## src/rtl/pipe_ctrl.sv

```systemverilog
// pipe_ctrl -- hazard and sequencing controller for the 5-stage Y86 pipeline.
//
// Decides, every cycle, whether each pipeline register (if_id, id_ex, ex_mem)
// and the PC/fetch register holds (stall) or loads a nop (bubble). It handles:
// load/use interlock, jXX mispredict flush, the three-bubble ret wait,
// data-memory back-pressure and halt. It also counts fetch cycles lost to
// f_stall for performance monitoring.
//
// Ports
//   clk        in   clock, rising edge
//   rst        in   asynchronous reset, active low
//   d_icode    in   icode in decode
//   d_srcA     in   decode source register A
//   d_srcB     in   decode source register B
//   e_icode    in   icode in execute
//   e_dstM     in   execute-stage memory destination register
//   e_cnd      in   jXX condition evaluated in execute (1 = taken)
//   w_icode    in   icode in write-back
//   mem_busy   in   data memory not ready this cycle
//   f_stall    out  hold PC / fetch register
//   d_stall    out  hold if_id register
//   d_bubble   out  load nop into if_id
//   e_stall    out  hold id_ex register
//   e_bubble   out  load nop into id_ex
//   m_stall    out  hold ex_mem register
//   m_bubble   out  load nop into ex_mem (asserted only in reset)
//   halted     out  core stopped on halt
//   lost_cnt   out  saturating count of cycles with f_stall=1 since reset
//
// State table
//   state | meaning
//   RUN   | normal flow; hazards resolved combinationally
//   RET_E | ret has moved into execute; fetch held, decode bubbled
//   RET_M | ret is in memory; fetch held, decode bubbled one last time
//   HALT  | halt reached write-back; everything frozen until reset

module pipe_ctrl #(
   parameter int ICODE_W = 8,
   parameter int REG_W   = 8,
   parameter int CNT_W   = 16
) (
   input  logic               clk,
   input  logic               rst,
   input  logic [ICODE_W-1:0] d_icode,
   input  logic [REG_W-1:0]   d_srcA,
   input  logic [REG_W-1:0]   d_srcB,
   input  logic [ICODE_W-1:0] e_icode,
   input  logic [REG_W-1:0]   e_dstM,
   input  logic               e_cnd,
   input  logic [ICODE_W-1:0] w_icode,
   input  logic               mem_busy,
   output logic               f_stall,
   output logic               d_stall,
   output logic               d_bubble,
   output logic               e_stall,
   output logic               e_bubble,
   output logic               m_stall,
   output logic               m_bubble,
   output logic               halted,
   output logic [CNT_W-1:0]   lost_cnt
);

   localparam logic [ICODE_W-1:0] I_HALT   = ICODE_W'('h0);
   localparam logic [ICODE_W-1:0] I_MRMOVL = ICODE_W'('h5);
   localparam logic [ICODE_W-1:0] I_JXX    = ICODE_W'('h7);
   localparam logic [ICODE_W-1:0] I_RET    = ICODE_W'('h9);
   localparam logic [ICODE_W-1:0] I_POPL   = ICODE_W'('hB);
   localparam logic [REG_W-1:0]   RNONE    = REG_W'('hF);

   typedef enum logic [1:0] {
      RUN   = 2'd0,
      RET_E = 2'd1,
      RET_M = 2'd2,
      HALT  = 2'd3
   } state_t;

   state_t state, state_nxt;

   logic mispredict;
   logic load_use;
   logic ret_active;

   assign mispredict = (e_icode == I_JXX) && !e_cnd;
   assign load_use   = ((e_icode == I_MRMOVL) || (e_icode == I_POPL)) &&
                       (e_dstM != RNONE) &&
                       ((e_dstM == d_srcA) || (e_dstM == d_srcB));
   // A ret in decode only starts the wait from RUN; once in RET_E/RET_M the
   // sequence continues regardless of what decode now holds.
   assign ret_active = (state == RET_E) || (state == RET_M) ||
                       ((state == RUN) && (d_icode == I_RET));

   always_ff @(posedge clk or negedge rst) begin
      if (!rst) begin
         state <= RUN;
      end else begin
         state <= state_nxt;
      end
   end

   always_comb begin
      state_nxt = state;
      if (state == HALT) begin
         state_nxt = HALT;
      end else if (w_icode == I_HALT) begin
         state_nxt = HALT;
      end else if (mem_busy || mispredict || load_use) begin
         // Back-pressure freezes ret progress; a mispredict squashes a ret
         // sitting in decode, so neither advances the ret sequence.
         state_nxt = state;
      end else begin
         case (state)
            RUN:     state_nxt = (d_icode == I_RET) ? RET_E : RUN;
            RET_E:   state_nxt = RET_M;
            RET_M:   state_nxt = RUN;
            default: state_nxt = state;
         endcase
      end
   end

   // Outputs depend on rst directly so that asserting reset mid-cycle moves
   // the controls to their reset values without waiting for a clock.
   always_comb begin
      f_stall  = 1'b0;
      d_stall  = 1'b0;
      d_bubble = 1'b0;
      e_stall  = 1'b0;
      e_bubble = 1'b0;
      m_stall  = 1'b0;
      m_bubble = 1'b0;
      halted   = 1'b0;
      if (!rst) begin
         d_bubble = 1'b1;
         e_bubble = 1'b1;
         m_bubble = 1'b1;
      end else if (state == HALT) begin
         f_stall = 1'b1;
         d_stall = 1'b1;
         e_stall = 1'b1;
         m_stall = 1'b1;
         halted  = 1'b1;
      end else if (mem_busy) begin
         f_stall = 1'b1;
         d_stall = 1'b1;
         e_stall = 1'b1;
         m_stall = 1'b1;
      end else if (mispredict) begin
         d_bubble = 1'b1;
         e_bubble = 1'b1;
      end else if (load_use) begin
         f_stall  = 1'b1;
         d_stall  = 1'b1;
         e_bubble = 1'b1;
      end else if (ret_active) begin
         f_stall  = 1'b1;
         d_bubble = 1'b1;
      end
   end

   always_ff @(posedge clk or negedge rst) begin
      if (!rst) begin
         lost_cnt <= '0;
      end else if (f_stall && (lost_cnt != {CNT_W{1'b1}})) begin
         lost_cnt <= lost_cnt + 1'b1;
      end
   end

   // While ret is in execute or memory, execute cannot hold a jXX, so a
   // mispredict here means the upstream pipeline is broken.
   a_no_mispredict_in_ret : assert property (
      @(posedge clk) disable iff (!rst)
      !(((state == RET_E) || (state == RET_M)) && mispredict));

endmodule
```

## config.mk

```make
export PLATFORM = asap7
export DESIGN_NAME = pipe_ctrl
export DESIGN_NICKNAME = d
export VERILOG_FILES = /design/src/rtl/pipe_ctrl.sv
export SDC_FILE = /design/constraint.sdc
export NUM_CORES = 1
export LEC_CHECK = 0
export BUFFER_PORTS_ARGS = -buffer_cell BUFx4_ASAP7_75t_R
export CAP_MARGIN = 20
export CORE_UTILIZATION = 45
export CORNER = BC
export CTS_CLUSTER_DIAMETER = 30
export DETAILED_ROUTE_END_ITERATION = 10
export MAX_ROUTING_LAYER = M5
export PLACE_DENSITY = 0.85
export SYNTH_ARGS = -nofsm -noshare
export SYNTH_HDL_FRONTEND = slang
export SYNTH_SLANG_ARGS = --single-unit
```

## constraint.sdc

```tcl
# times in ps, capacitances in fF
create_clock -name clk -period 490 [get_ports clk]
set_input_delay 49 -clock clk [delete_from_list [all_inputs] [get_ports clk]]
set_output_delay 49 -clock clk [all_outputs]
set_load 0.5 [all_outputs]
```

Word-level counts from Yosys, hierarchy flattened

Cells that the tools add are included.

$add $sub $neg: 1
Multiply operators: 0
Divide/modulo/power cells: 0
Order comparisons: 0
Equality and inequality tests: 12
Shifts and indexed selects: 0
Muxes and demuxes: 31
Bitwise operators: 0
Reduce and logical (&&, ||, !) cells: 16

Operators with widths:

| cell                                                   | count |
|---|---|
| two-way mux 1 bit                                      | 27 |
| adder 16 x 1 -> 16 bit (second input constant)         | 1 |
| equality test 8 x 3 -> 1 bit (second input constant)   | 2 |
| equality test 8 x 4 -> 1 bit (second input constant)   | 2 |
| equality test 8 bit                                    | 2 |
| inequality test 16 bit (second input constant)         | 1 |
| logical NOT 8 bit                                      | 1 |
| inequality test 8 x 4 -> 1 bit (second input constant) | 1 |
| logical OR 1 bit                                       | 6 |
| two-way mux 2 bit                                      | 3 |
| case mux 2 bit (3 select lines)                        | 1 |
| logical AND 1 bit                                      | 5 |
| nonzero test 5 bit                                     | 1 |
| equality test 2 bit (second input constant)            | 2 |
| inequality test 3 bit (second input constant)          | 1 |
| equality test 2 x 1 -> 1 bit (second input constant)   | 1 |
| logical NOT 2 bit                                      | 1 |
| AND reduction 2 bit                                    | 1 |
| logical NOT 1 bit                                      | 1 |

Bits in registers: 18
Latch bits: 0
RAM bits: 0
ROM bits: 0
Bits of input ports: 52
Output and inout port bits: 24
Memories kept: 0

Depth between registers and ports, before layout

Gate-level depths: netlist of the first run.

Depth in word-level cells: 10
Mapped depth: 9

Least setup slack after synthesis of the first run

Ideal clock, no wire load.

Kind: register -> register
Start point: register lost_cnt[0]
End point: register lost_cnt[2]
Arrival: 241.6 ps
Required time: 474.8 ps
Slack: 233.2 ps
Cell stages (with the launch flop): 9
Path buffers: 1
Cells stage by stage: DFFASRHQNx1 -> OR4x1 -> OR3x2 -> OR3x2 -> OR4x2 -> NOR2x2 -> BUFx6f -> OR4x1 -> XNOR2x1

Cells in the longest elaborated chain, start to end: 2

RTL lines:

| item                                                           | line | source |
|---|---|---|
| start: declaration                                             | 60   | `output logic [CNT_W-1:0] lost_cnt` |
| start signal: assignment                                       | 163  | `lost_cnt <= lost_cnt + 1'b1;` |
| branches (longest 2 deep; another with adder 16 x 1 -> 16 bit) | n/a  |  |

Several ways; the timed one is not identified.
A chain may end at the register's enable or synchronous reset.

Worst setup path after layout of the first run

Start point: register state[1]
End point: output port f_stall

Cells in the longest elaborated chain, start to end: 9

RTL lines:

| item                                                         | line   | source |
|---|---|---|
| start: declaration                                           | 77     | `state_t state, state_nxt;` |
| start signal: assignment                                     | 96     | `state <= state_nxt;` |
| equality test 2 x 1 -> 1 bit (tied with other cells)         | 89     | `assign ret_active = (state == RET_E) \|\| (state == RET_M) \|\|` |
| logical OR 1 bit / logical AND 1 bit (equally long branches) | 89, 90 |  |
| logical OR 1 bit                                             | 89     |  |
| two-way mux 1 bit                                            | 153    | `end else if (ret_active) begin` |
| two-way mux 1 bit                                            | 149    | `end else if (load_use) begin` |
| two-way mux 1 bit                                            | 146    | `end else if (mispredict) begin` |
| two-way mux 1 bit                                            | 141    | `end else if (mem_busy) begin` |
| two-way mux 1 bit (*)                                        | 135    | `end else if (state == HALT) begin` |
| two-way mux 1 bit (*)                                        | 131    | `if (!rst) begin` |
| end: declaration                                             | 52     | `output logic f_stall,` |

Mark *: on every way between the ends. The rest lies on a longest branch, timed or not.

==> qor.yml, run 1 <==
clock_network:
  clk_pin_slew_ps: 22
  cts_setup_buffers: 0
  cts_hold_repair.buffers: 0
  insertion_delay_ps: 33
  cts.sinks: 18
  cts_buffers: 3
  post_cts_resized: 0
  cts.path.max_buffers: 2
  htreeDepth: 1
  clock-root-buffer: "BUFx2"
  tritoncts: "done"
setup_path:
  reg2reg_from: "lost_cnt[0]$_DFFE_PN0P_"
  critPathCaptureType: "primary output"
  r2r_slack_ps: 211
  path_class: "flop to primary output"
  crit_required_ps: 441
  cp-start-kind: "flop"
  timing.rr.end: "lost_cnt[10]$_DFFE_PN0P_"
  crit_end: "f_stall"
  cp.arrival_ps: 248
  worstPathMaxFanout: 17
  crit_start: "state[1]$_DFFE_PN0P_"
  r2r_cells: 7
floorplan:
  die_y_um: 8.66
  dieWidth_um: 8.66
  core_region_area_um2: 42.7
  num_rows: 24
  initial_core_util_pct: 46.8
  die_area_um2: 75.0
  ios: 76
timing:
  tightest_slew_ps: 86.2
  clock_skew_ps: 2.47
  period_share_pct: 60.6
  finalHoldViolations: 0
  relSlewSlack_pct: 73.1
  fmax_ghz: 3.37
  rsz0062_at_grt: "no"
  fin_setup_tns_ps: 0
  maxSlewViolCount: 0
  hold_ws_ps: 18.2
  setup_ws_ps: 193
  finalSetupViolations: 0
  fin_crit_ps: 297
logic_synthesis:
  synth.distinct_cells: 27
  yosysSeqAreaShare_pct: 34.2
  synth_top_cells_by_area: "DFFASRHQNx1 34%, XNOR2x2 16%, XNOR2x1 7.9%, OR4x1 7.7%, INVx1 6.4%"
  synthSimpleGateAreaFrac_pct: 23.1
  syn_area_um2: 20.0
  ys_ff_latch: 18
  synth_top_cell_area_share_pct: 34.2
  synth_cells: 147
  synthFlopType: "DFFASRHQNx1"
  synthAdderAreaFrac_pct: 0
  synthXorXnorAreaFrac_pct: 23.9
  synthArstFlopShare_pct: 100
  synth_area_leader_cell: "DFFASRHQNx1"
  syn_avg_cell_area_um2: 0.136
  ys_warn_count: 1
  synth_comb_area_leader: "XOR/XNOR gates"
  synth_compound_area_share_pct: 10.4
placement:
  hpwl_um: 373
  post-place-ws_ps: 209
  io_buffer_count: 75
  gp_congestion: 0.580
  dp_cells: 283
  dpl-instance-area_um2: 29.4
detailed_routing:
  vias: 1570
  postRouteAntennaNets: 0
  drt-initial-drc-count: 20
  drt_wl_total_um: 418
  drc: 0
  dr.pass1.iters: 2
  vias_per_cell: 5.47
  routedWlPerCell_um: 1.46
finish:
  seq_area_um2: 6.82
  final_common_cell: "BUFx4"
  most-common-layout-cells: "75 x BUFx4, 29 x INVx1, 20 x XNOR2x2"
  multi_input_area_um2: 11.5
  post-route-util_pct: 69.8
  drive_gt1_share_pct: 47.3
  fillers: 222
  antenna_cells: 0
  syn2layout_area_growth_pct: 49.1
  nNetsFinal: 292
  finalNonFillerCells: 287
  stdcell_area_um2: 29.8
outcome:
  status: "finished, final reports clean"
power_and_ir_drop:
  power_mw: 0.273
  power_density_mw_per_mm2: 9150
  ir_drop_v: 0.00206
  power_leakage_nw: 17.7
global_routing:
  grt_pass1_wl_um: 718
  grt_max_degree: 22
  grt-ovfl-total: 0
  grt_pass1_vias: 1654
  grt_usage_pct: 9.64
worst_hold_path:
  hp-class: "primary input to async pin"
run:
  maxCapViolCount: 0
where the power goes:
part	internal [mW]	total (mW)	switching [mW]
Clock	0.0174	0.0343	0.0168
Combinational	0.0889	0.137	0.0480
Sequential	0.0835	0.101	0.0179
critical path, cell delays in order, from the launching register on:
cell and delay [ps]:
DFFASRHQNx1 55, NOR2x1 20, AND2x2 20, AO21x1 23
AO21x1 20, AOI21x1 42, INVx1 12, BUFx4 21
Yosys cell counts (all sizes together), types with 3 or more instances:
cell        n
INV        29
AND4        3
DFFASRHQN  18
BUF         4
XNOR2      29
OR2         3
AND2        3
AOI21       6
OR3        10
AO21        6
NOR2        5
OR4        16
metal layers:
| layer | vias to the layer above | wire [um] | global-route usage (%) |
|---|---|---|---|
| M7 | - | 0 | - |
| M6 | 0 | 0 | - |
| M5 | 0 | 17 | 2.68 |
| M4 | 25 | 64 | 4.46 |
| M3 | 110 | 196 | 14.5 |
| M2 | 792 | 140 | 14.6 |
| M1 | 643 | - | - |
flip-flops by register name (all words and copies together) (netlist names):
name      flops
lost_cnt     16
state         2
cells by family after synthesis:
| family | Yosys count |
|---|---|
| simple gates | 47 |
| compound gates | 19 |
| xor+xnor | 29 |
| other cells | 1 |
| buf+inv | 33 |
| flops | 18 |
layout make-up:
cell class,instances,share of cell area [%]
Multi-Input combinational cell,95,38.5
Timing Repair Buffer,75,25.7
Sequential cell,18,22.9
Tap cell,48,4.70
Inverter,29,4.26
Tie cell,18,2.64
Clock buffer,4,1.32
worst min-delay path by stage:
stage / slack (ps) / endpoint / depth (start not counted)
6_report: 18 / lost_cnt[2]$_DFFE_PN0P_ / 1
4_1_cts: 19 / lost_cnt[7]$_DFFE_PN0P_ / 1
3_3_place_gp: 45 / lost_cnt[7]$_DFFE_PN0P_ / 2
2_1_floorplan: 32 / lost_cnt[0]$_DFFE_PN0P_ / 0
5_1_grt: 18 / lost_cnt[3]$_DFFE_PN0P_ / 1
3_5_place_dp: 46 / lost_cnt[7]$_DFFE_PN0P_ / 2
Note: power is estimated with default switching activity, not from simulation.
==> inputs of run 2 (changes only) <==
- ABC_AREA: default -> 1
- PLACE_DENSITY: 0.85 -> 0.79
- clock period: 490 -> 290 ps (I/O delays scaled with it)
==> run 2 against run 1 <==
Critical path type is now flop to flop. Sequential share of layout area shrank 6.0 points. Highest routed layer unchanged. Wire length grew 22%. Clock-buffer cell count shrank 1. Worst hold slack lost 8.6 ps. Critical endpoint is now lost_cnt[7]$_DFFE_PN0P_. Area after synthesis grew 51%. Core utilization shrank 8.7 points.
==> qor.yml, run 2 <==
outcome:
  status: "finished, final reports clean"
finish:
  stdcell_area_um2: 40.4  # +35%
  final_common_cell: "BUFx4"
  reg.largest.list: "lost_cnt (16), state (2)"
  nNetsFinal: 393  # +35%
  post-route-util_pct: 61.1  # -8.7 points
  top_register: "lost_cnt"
  syn2layout_area_growth_pct: 33.7
  fillers: 388  # +75%
  drive_gt1_share_pct: 43.7  # -3.6 points
  antenna_cells: 0  # unchanged
  most-common-layout-cells: "75 x BUFx4, 65 x NAND2x1, 35 x NOR2x1"
  finalNonFillerCells: 399  # +39%
  largest_register_ffs: 16  # unchanged
setup_path:
  critPathCaptureType: "flop"
  cp.arrival_ps: 278  # +30 ps
  path_class: "flop to flop"
  worstPathMaxFanout: 13  # -4
  crit_required_ps: 321  # -120 ps
  cp-start-kind: "flop"
logic_synthesis:
  synth.most_common_cell: "NAND2x1"
  synthTopCellsByCount: "65 x NAND2x1, 35 x NOR2x1, 29 x XOR2x2, 28 x INVx1, 18 x DFFASRHQNx1"
  syn_area_um2: 30.2  # +51%
  ys_warn_count: 1  # unchanged
  yosysSeqAreaShare_pct: 22.6  # -12 points
  synth_top_cell_area_share_pct: 22.6  # -12 points
  synth_top_cells_by_area: "DFFASRHQNx1 23%, NAND2x1 19%, XOR2x2 15%, NOR2x1 10%, XNOR2x2 8.5%"
  ys_ff_latch: 18  # unchanged
  syn_avg_cell_area_um2: 0.123  # -9.3%
  synth_cells: 245  # +67%
  synth.distinct_cells: 25  # -7.4%
  synthFlopType: "DFFASRHQNx1"
  synth_area_leader_cell: "DFFASRHQNx1"
  synthArstFlopShare_pct: 100  # unchanged
clock_network:
  cts.sinks: 18  # unchanged
  tritoncts: "done"
  clk_pin_slew_ps: 22  # about the same
  clock-root-buffer: "BUFx2"
  cts.path.max_buffers: 2  # unchanged
  htreeDepth: 1  # unchanged
  post_cts_resized: 0  # unchanged
  insertion_delay_ps: 33  # about the same
  cts_buffers: 3  # unchanged
timing:
  fmax_ghz: 4.06
  maxSlewViolCount: 0  # unchanged
  rsz0062_at_grt: "no"
  relSlewSlack_pct: 68.1  # -4.9 points
  clock_skew_ps: 2.35  # -0.118 ps
  period_share_pct: 85.0
  tightest_slew_ps: 102  # +15.8 ps
  fin_crit_ps: 246
  finalSetupViolations: 0  # unchanged
  hold_ws_ps: 9.61  # -8.56 ps
  finalHoldViolations: 0  # unchanged
  fin_setup_tns_ps: 0  # unchanged
  setup_ws_ps: 43.6  # -150 ps
detailed_routing:
  drc: 0  # unchanged
  wl_m4_um: 30  # -53%
  postRouteAntennaNets: 0  # unchanged
  vias: 2116  # +35%
  drt-initial-drc-count: 49  # +150%
  wl_m3_um: 235  # +20%
  vias_per_cell: 5.30  # -3.1%
  routedWlPerCell_um: 1.28  # -12%
  dr.pass1.iters: 2  # unchanged
  drt_wl_total_um: 510  # +22%
  m2Wirelength_um: 187  # +34%
power_and_ir_drop:
  ir_drop_v: 0.00213  # +3.0%
  pwr-share-comb_pct: 66.0  # +16 points
  internal_power_mw: 0.277  # +46%
  power_leakage_nw: 25.2  # +42%
  p_clk_share_pct: 8.9  # -3.7 points
  p_sw_mw: 0.195  # +140%
  power_density_mw_per_mm2: 11700  # +28%
  power_frac_seq_pct: 25.1  # -12 points
  power_mw: 0.473  # +73%
  netSwitchingFraction_pct: 41.3  # +11 points
floorplan:
  num_rows: 30  # +25%
  initial_core_util_pct: 45.7  # -1.1 points
  die_area_um2: 104  # +38%
  dieWidth_um: 10.2  # +18%
  ios: 76  # unchanged
  core_region_area_um2: 66.0  # +55%
  die_y_um: 10.2  # +18%
global_routing:
  grt_pass1_wl_um: 853  # +19%
  grt-ovfl-total: 0  # unchanged
  grt_usage_pct: 8.17  # -1.5 points
  grt_max_degree: 22  # unchanged
  grt_pass1_vias: 2166  # +31%
placement:
  gp_congestion: 0.572  # -1.2%
  hpwl_um: 457  # +22%
  post-place-ws_ps: 43.6  # -166 ps
  dp_cells: 395  # +40%
  io_buffer_count: 75  # unchanged
  dpl-instance-area_um2: 40.1  # +36%
worst_hold_path:
  hp-class: "primary input to async pin"
run:
  maxCapViolCount: 0  # unchanged
[run 2: worst paths after layout]
kind,start,endpoint,slack (ps),depth (start not counted)
worst max-delay path,lost_cnt[0]$_DFFE_PN0P_,lost_cnt[7]$_DFFE_PN0P_,44,10
worst min-delay path,rst,lost_cnt[7]$_DFFE_PN0P_,10,2
worst max register to register,lost_cnt[0]$_DFFE_PN0P_,lost_cnt[7]$_DFFE_PN0P_,44,10
worst min register to register,lost_cnt[15]$_DFFE_PN0P_,lost_cnt[15]$_DFFE_PN0P_,42,1
max in group asynchronous,rst,lost_cnt[13]$_DFFE_PN0P_,267,2
min in group clk,w_icode[2],state[1]$_DFFE_PN0P_,18,3
[run 2: cells by family (layout without fill, tap and decap cells)]
logic type      Yosys count  count (layout)  share of synthesized area (%)
compound gates           17              17                           6.42
xor+xnor                 45              45                           23.9
buf+inv                  37             114                           6.47
flops                    18              18                           22.6
other cells               1              18                          0.145
simple gates            127             127                           40.5
[run 2: power groups by stage]
stage	clock, mW	combinational [mW]	sequential (mW)
3_5_place_dp	0	0.314	0.121
2_1_floorplan	0	0.231	0.119
6_report	0.0422	0.312	0.119
5_1_grt	0.0455	0.326	0.120
4_1_cts	0.0428	0.315	0.119
3_3_place_gp	0	0.312	0.120
[run 2: final cells by class]
cell class | instances | area (um2) | share of cell area (%)
tie cells | 18 | 0.787 | 1.95
repair buffers | 77 | 7.81 | 19.4
flip-flops and latches | 18 | 6.82 | 16.9
clock buffers | 3 | 0.219 | 0.542
well taps | 60 | 1.75 | 4.34
multi-input cells | 189 | 21.4 | 53.0
inverters | 34 | 1.59 | 3.94
[run 2: worst max-delay path, cell delays in order, from the launching register on]
cell and delay (ps):
DFFASRHQNx1 54, NOR2x2 13, AND2x2 21, NAND2x2 15, NOR3x2 22, NAND3x2 17
NOR2x1 13, INVx1 11, OAI21x1 39, NAND2x1 28, NAND2x2 8
[run 2: metal layers]
metal / up-vias / track usage, % / share of wire, %
M2: 1059 / 13.3 / 37
M6: 0 / - / 0
M5: 0 / 3.86 / 11
M7: - / - / 0
M4: 52 / 1.33 / 5.9
M3: 105 / 12.3 / 46
M1: 900 / - / -
[run 2: timing repair]
action | CTS | global route
setup buffers | 0 | 0
hold endpoints to repair | 18 | 0
endpoints found under the setup margin | 0 | 0
hold buffers | 1 | 0
==> inputs of run 3 (changes only) <==
- ABC_AREA: 1 -> 0
- CORE_UTILIZATION: 45 -> 43
- PLACE_DENSITY: 0.79 -> 0.85
- clock period: 290 -> 209 ps (I/O delays scaled with it)
==> run 3 against run 2 <==
First-iteration DRC count shrank 82%. Worst hold slack lost 4.8 ps. Clock power grew 93%. Wire length shrank 12%. Sequential cell count is the same. Combinational power grew 20%. Total power grew 45%. The flow now finishes with violations (negative setup slack). Highest routed layer unchanged.
==> qor.yml, run 3 (synthesis results as in run 1) <==
outcome:
  status: "finished, violations left"
  failed_checks: "negative setup slack"
setup_path:
  reg2reg_from: "lost_cnt[3]$_DFFE_PN0P_"
  path_class: "flop to flop"
  timing.rr.end: "lost_cnt[10]$_DFFE_PN0P_"
  crit_required_ps: 230  # -91 ps
  worstPathMaxFanout: 7  # -6
  r2r_slack_ps: -24  # -68 ps
  cp.arrival_ps: 254  # -23 ps
  critPathCaptureType: "flop"
  cp-start-kind: "flop"
  crit_end: "lost_cnt[10]$_DFFE_PN0P_"
  crit_start: "lost_cnt[3]$_DFFE_PN0P_"
  r2r_cells: 7  # -3
timing:
  finalSetupViolations: 18  # +18
  relSlewSlack_pct: 84.2  # +16 points
  fmax_ghz: 4.29  # +5.8%
  hold_ws_ps: 4.83  # -4.78 ps
  clock_skew_ps: 2.88  # +0.527 ps
  rsz0062_at_grt: "yes"
  fin_crit_ps: 233  # -13.5 ps
  setup_ws_ps: -24.0  # -67.5 ps
  tightest_slew_ps: 50.6  # -51.5 ps
  finalHoldViolations: 0  # unchanged
  period_share_pct: 111  # +26 points
  maxSlewViolCount: 0  # unchanged
finish:
  reg.largest.list: "lost_cnt (16), state (2)"
  post-route-util_pct: 74.4  # +13 points
  drive_gt1_share_pct: 53.7  # +10 points
  largest_register_ffs: 16  # unchanged
  nNetsFinal: 321  # -18%
  syn2layout_area_growth_pct: 62.9
  top_register: "lost_cnt"
  antenna_cells: 0  # unchanged
  final_common_cell: "BUFx4"
  fillers: 222  # -43%
  most-common-layout-cells: "72 x BUFx4, 27 x INVx1, 27 x BUFx3"
power_and_ir_drop:
  power_leakage_nw: 20.5  # -19%
  power_density_mw_per_mm2: 21100  # +80%
  ir_drop_v: 0.00506  # +140%
run:
  maxCapViolCount: 0  # unchanged
global_routing:
  grt_usage_pct: 10.1  # +1.9 points
  grt_pass1_wl_um: 772  # -9.5%
  grt_pass1_vias: 1836  # -15%
  grt_max_degree: 19  # -14%
  grt-ovfl-total: 0  # unchanged
floorplan:
  dieWidth_um: 8.82  # -14%
  ios: 76  # unchanged
  die_y_um: 8.82  # -14%
  die_area_um2: 77.7  # -25%
  num_rows: 24  # -20%
  initial_core_util_pct: 45.7  # -0.050 points
  core_region_area_um2: 43.7  # -34%
detailed_routing:
  dr.pass1.iters: 3  # +1
  postRouteAntennaNets: 0  # unchanged
  drc: 0  # unchanged
  routedWlPerCell_um: 1.42  # +11%
  drt-initial-drc-count: 9  # -82%
  drt_wl_total_um: 448  # -12%
  vias_per_cell: 5.51  # +3.9%
  vias: 1741  # -18%
placement:
  io_buffer_count: 75  # unchanged
  post-place-ws_ps: -34.3  # -77.9 ps
  gp_congestion: 0.568  # -0.77%
  hpwl_um: 401  # -12%
worst_hold_path:
  hp-class: "primary input to async pin"
clock_network:
  tritoncts: "done"
  htreeDepth: 1  # unchanged
  clock-root-buffer: "BUFx2"
  insertion_delay_ps: 33  # about the same
  cts.sinks: 18  # unchanged
  clk_pin_slew_ps: 23  # +2 ps
  cts_buffers: 3  # unchanged
  cts.path.max_buffers: 2  # unchanged
## run 3: timing repair
action / in CTS / in global routing
resized for setup: 5 / 2
gates cloned: 1 / 0
hold buffers: 0 / 0
pin swaps: 10 / 4
setup buffers: 6 / 0
endpoints found under the setup margin: 18 / 20
## run 3: stage by stage
| stage | cells | total power, mW | TNS, ps | cell area (um2) |
|---|---|---|---|---|
| 6_report | 316 | 0.686 | -286 | 32.5 |
| 3_5_place_dp | 305 | 0.595 | -414 | 31.4 |
| 3_3_place_gp | 305 | 0.591 | -381 | 31.4 |
| 4_1_cts | 316 | 0.690 | -300 | 32.5 |
| 5_1_grt | 316 | 0.711 | -382 | 32.5 |
| 2_1_floorplan | 164 | 0.418 | -622 | 20.7 |
## run 3: layout make-up
| type | count | area [um2] | share of cell area [%] |
|---|---|---|---|
| Inverter | 29 | 1.30 | 3.99 |
| Multi-Input combinational cell | 96 | 11.6 | 35.7 |
| Sequential cell | 18 | 6.82 | 21.0 |
| Tap cell | 48 | 1.40 | 4.30 |
| Tie cell | 18 | 0.787 | 2.42 |
| Timing Repair Buffer | 103 | 10.2 | 31.5 |
| Clock buffer | 4 | 0.394 | 1.21 |
## run 3: report_power, final
group          switching [mW]  internal, mW  leakage (nW)  total (mW)
logic                   0.130         0.244          18.1       0.374
clock network          0.0407        0.0409         0.283      0.0816
registers              0.0347         0.196          2.17       0.230
## run 3: how the worst min path moves through the flow
| stage | cells after the start | end | startpoint | slack (ps) |
|---|---|---|---|---|
| detailed placement | 2 | lost_cnt[15]$_DFFE_PN0P_ | rst | 45 |
| global placement | 2 | lost_cnt[14]$_DFFE_PN0P_ | rst | 45 |
| CTS | 2 | lost_cnt[15]$_DFFE_PN0P_ | rst | 5 |
| global route | 2 | lost_cnt[6]$_DFFE_PN0P_ | rst | 4 |
| finish | 2 | lost_cnt[6]$_DFFE_PN0P_ | rst | 5 |
| floorplan | 0 | lost_cnt[0]$_DFFE_PN0P_ | rst | 4 |
## run 3: metal layers
layer	wire [um]	share of wire, %	GRT usage (%)	vias up
M1	-	-	-	704
M7	0	0	-	-
M5	40	8.9	4.79	0
M2	131	29	13.4	868
M3	221	49	15.9	120
M4	54	12	3.94	49
M6	0	0	-	0
## run 3: critical path, cell delays in order (launching register included)
cell and delay (ps):
DFFASRHQNx1 46, OR4x1 31, OR3x2 26, OR3x2 25, OR4x2 37, NOR2x2 16
OR5x1 19, XNOR2x2 21
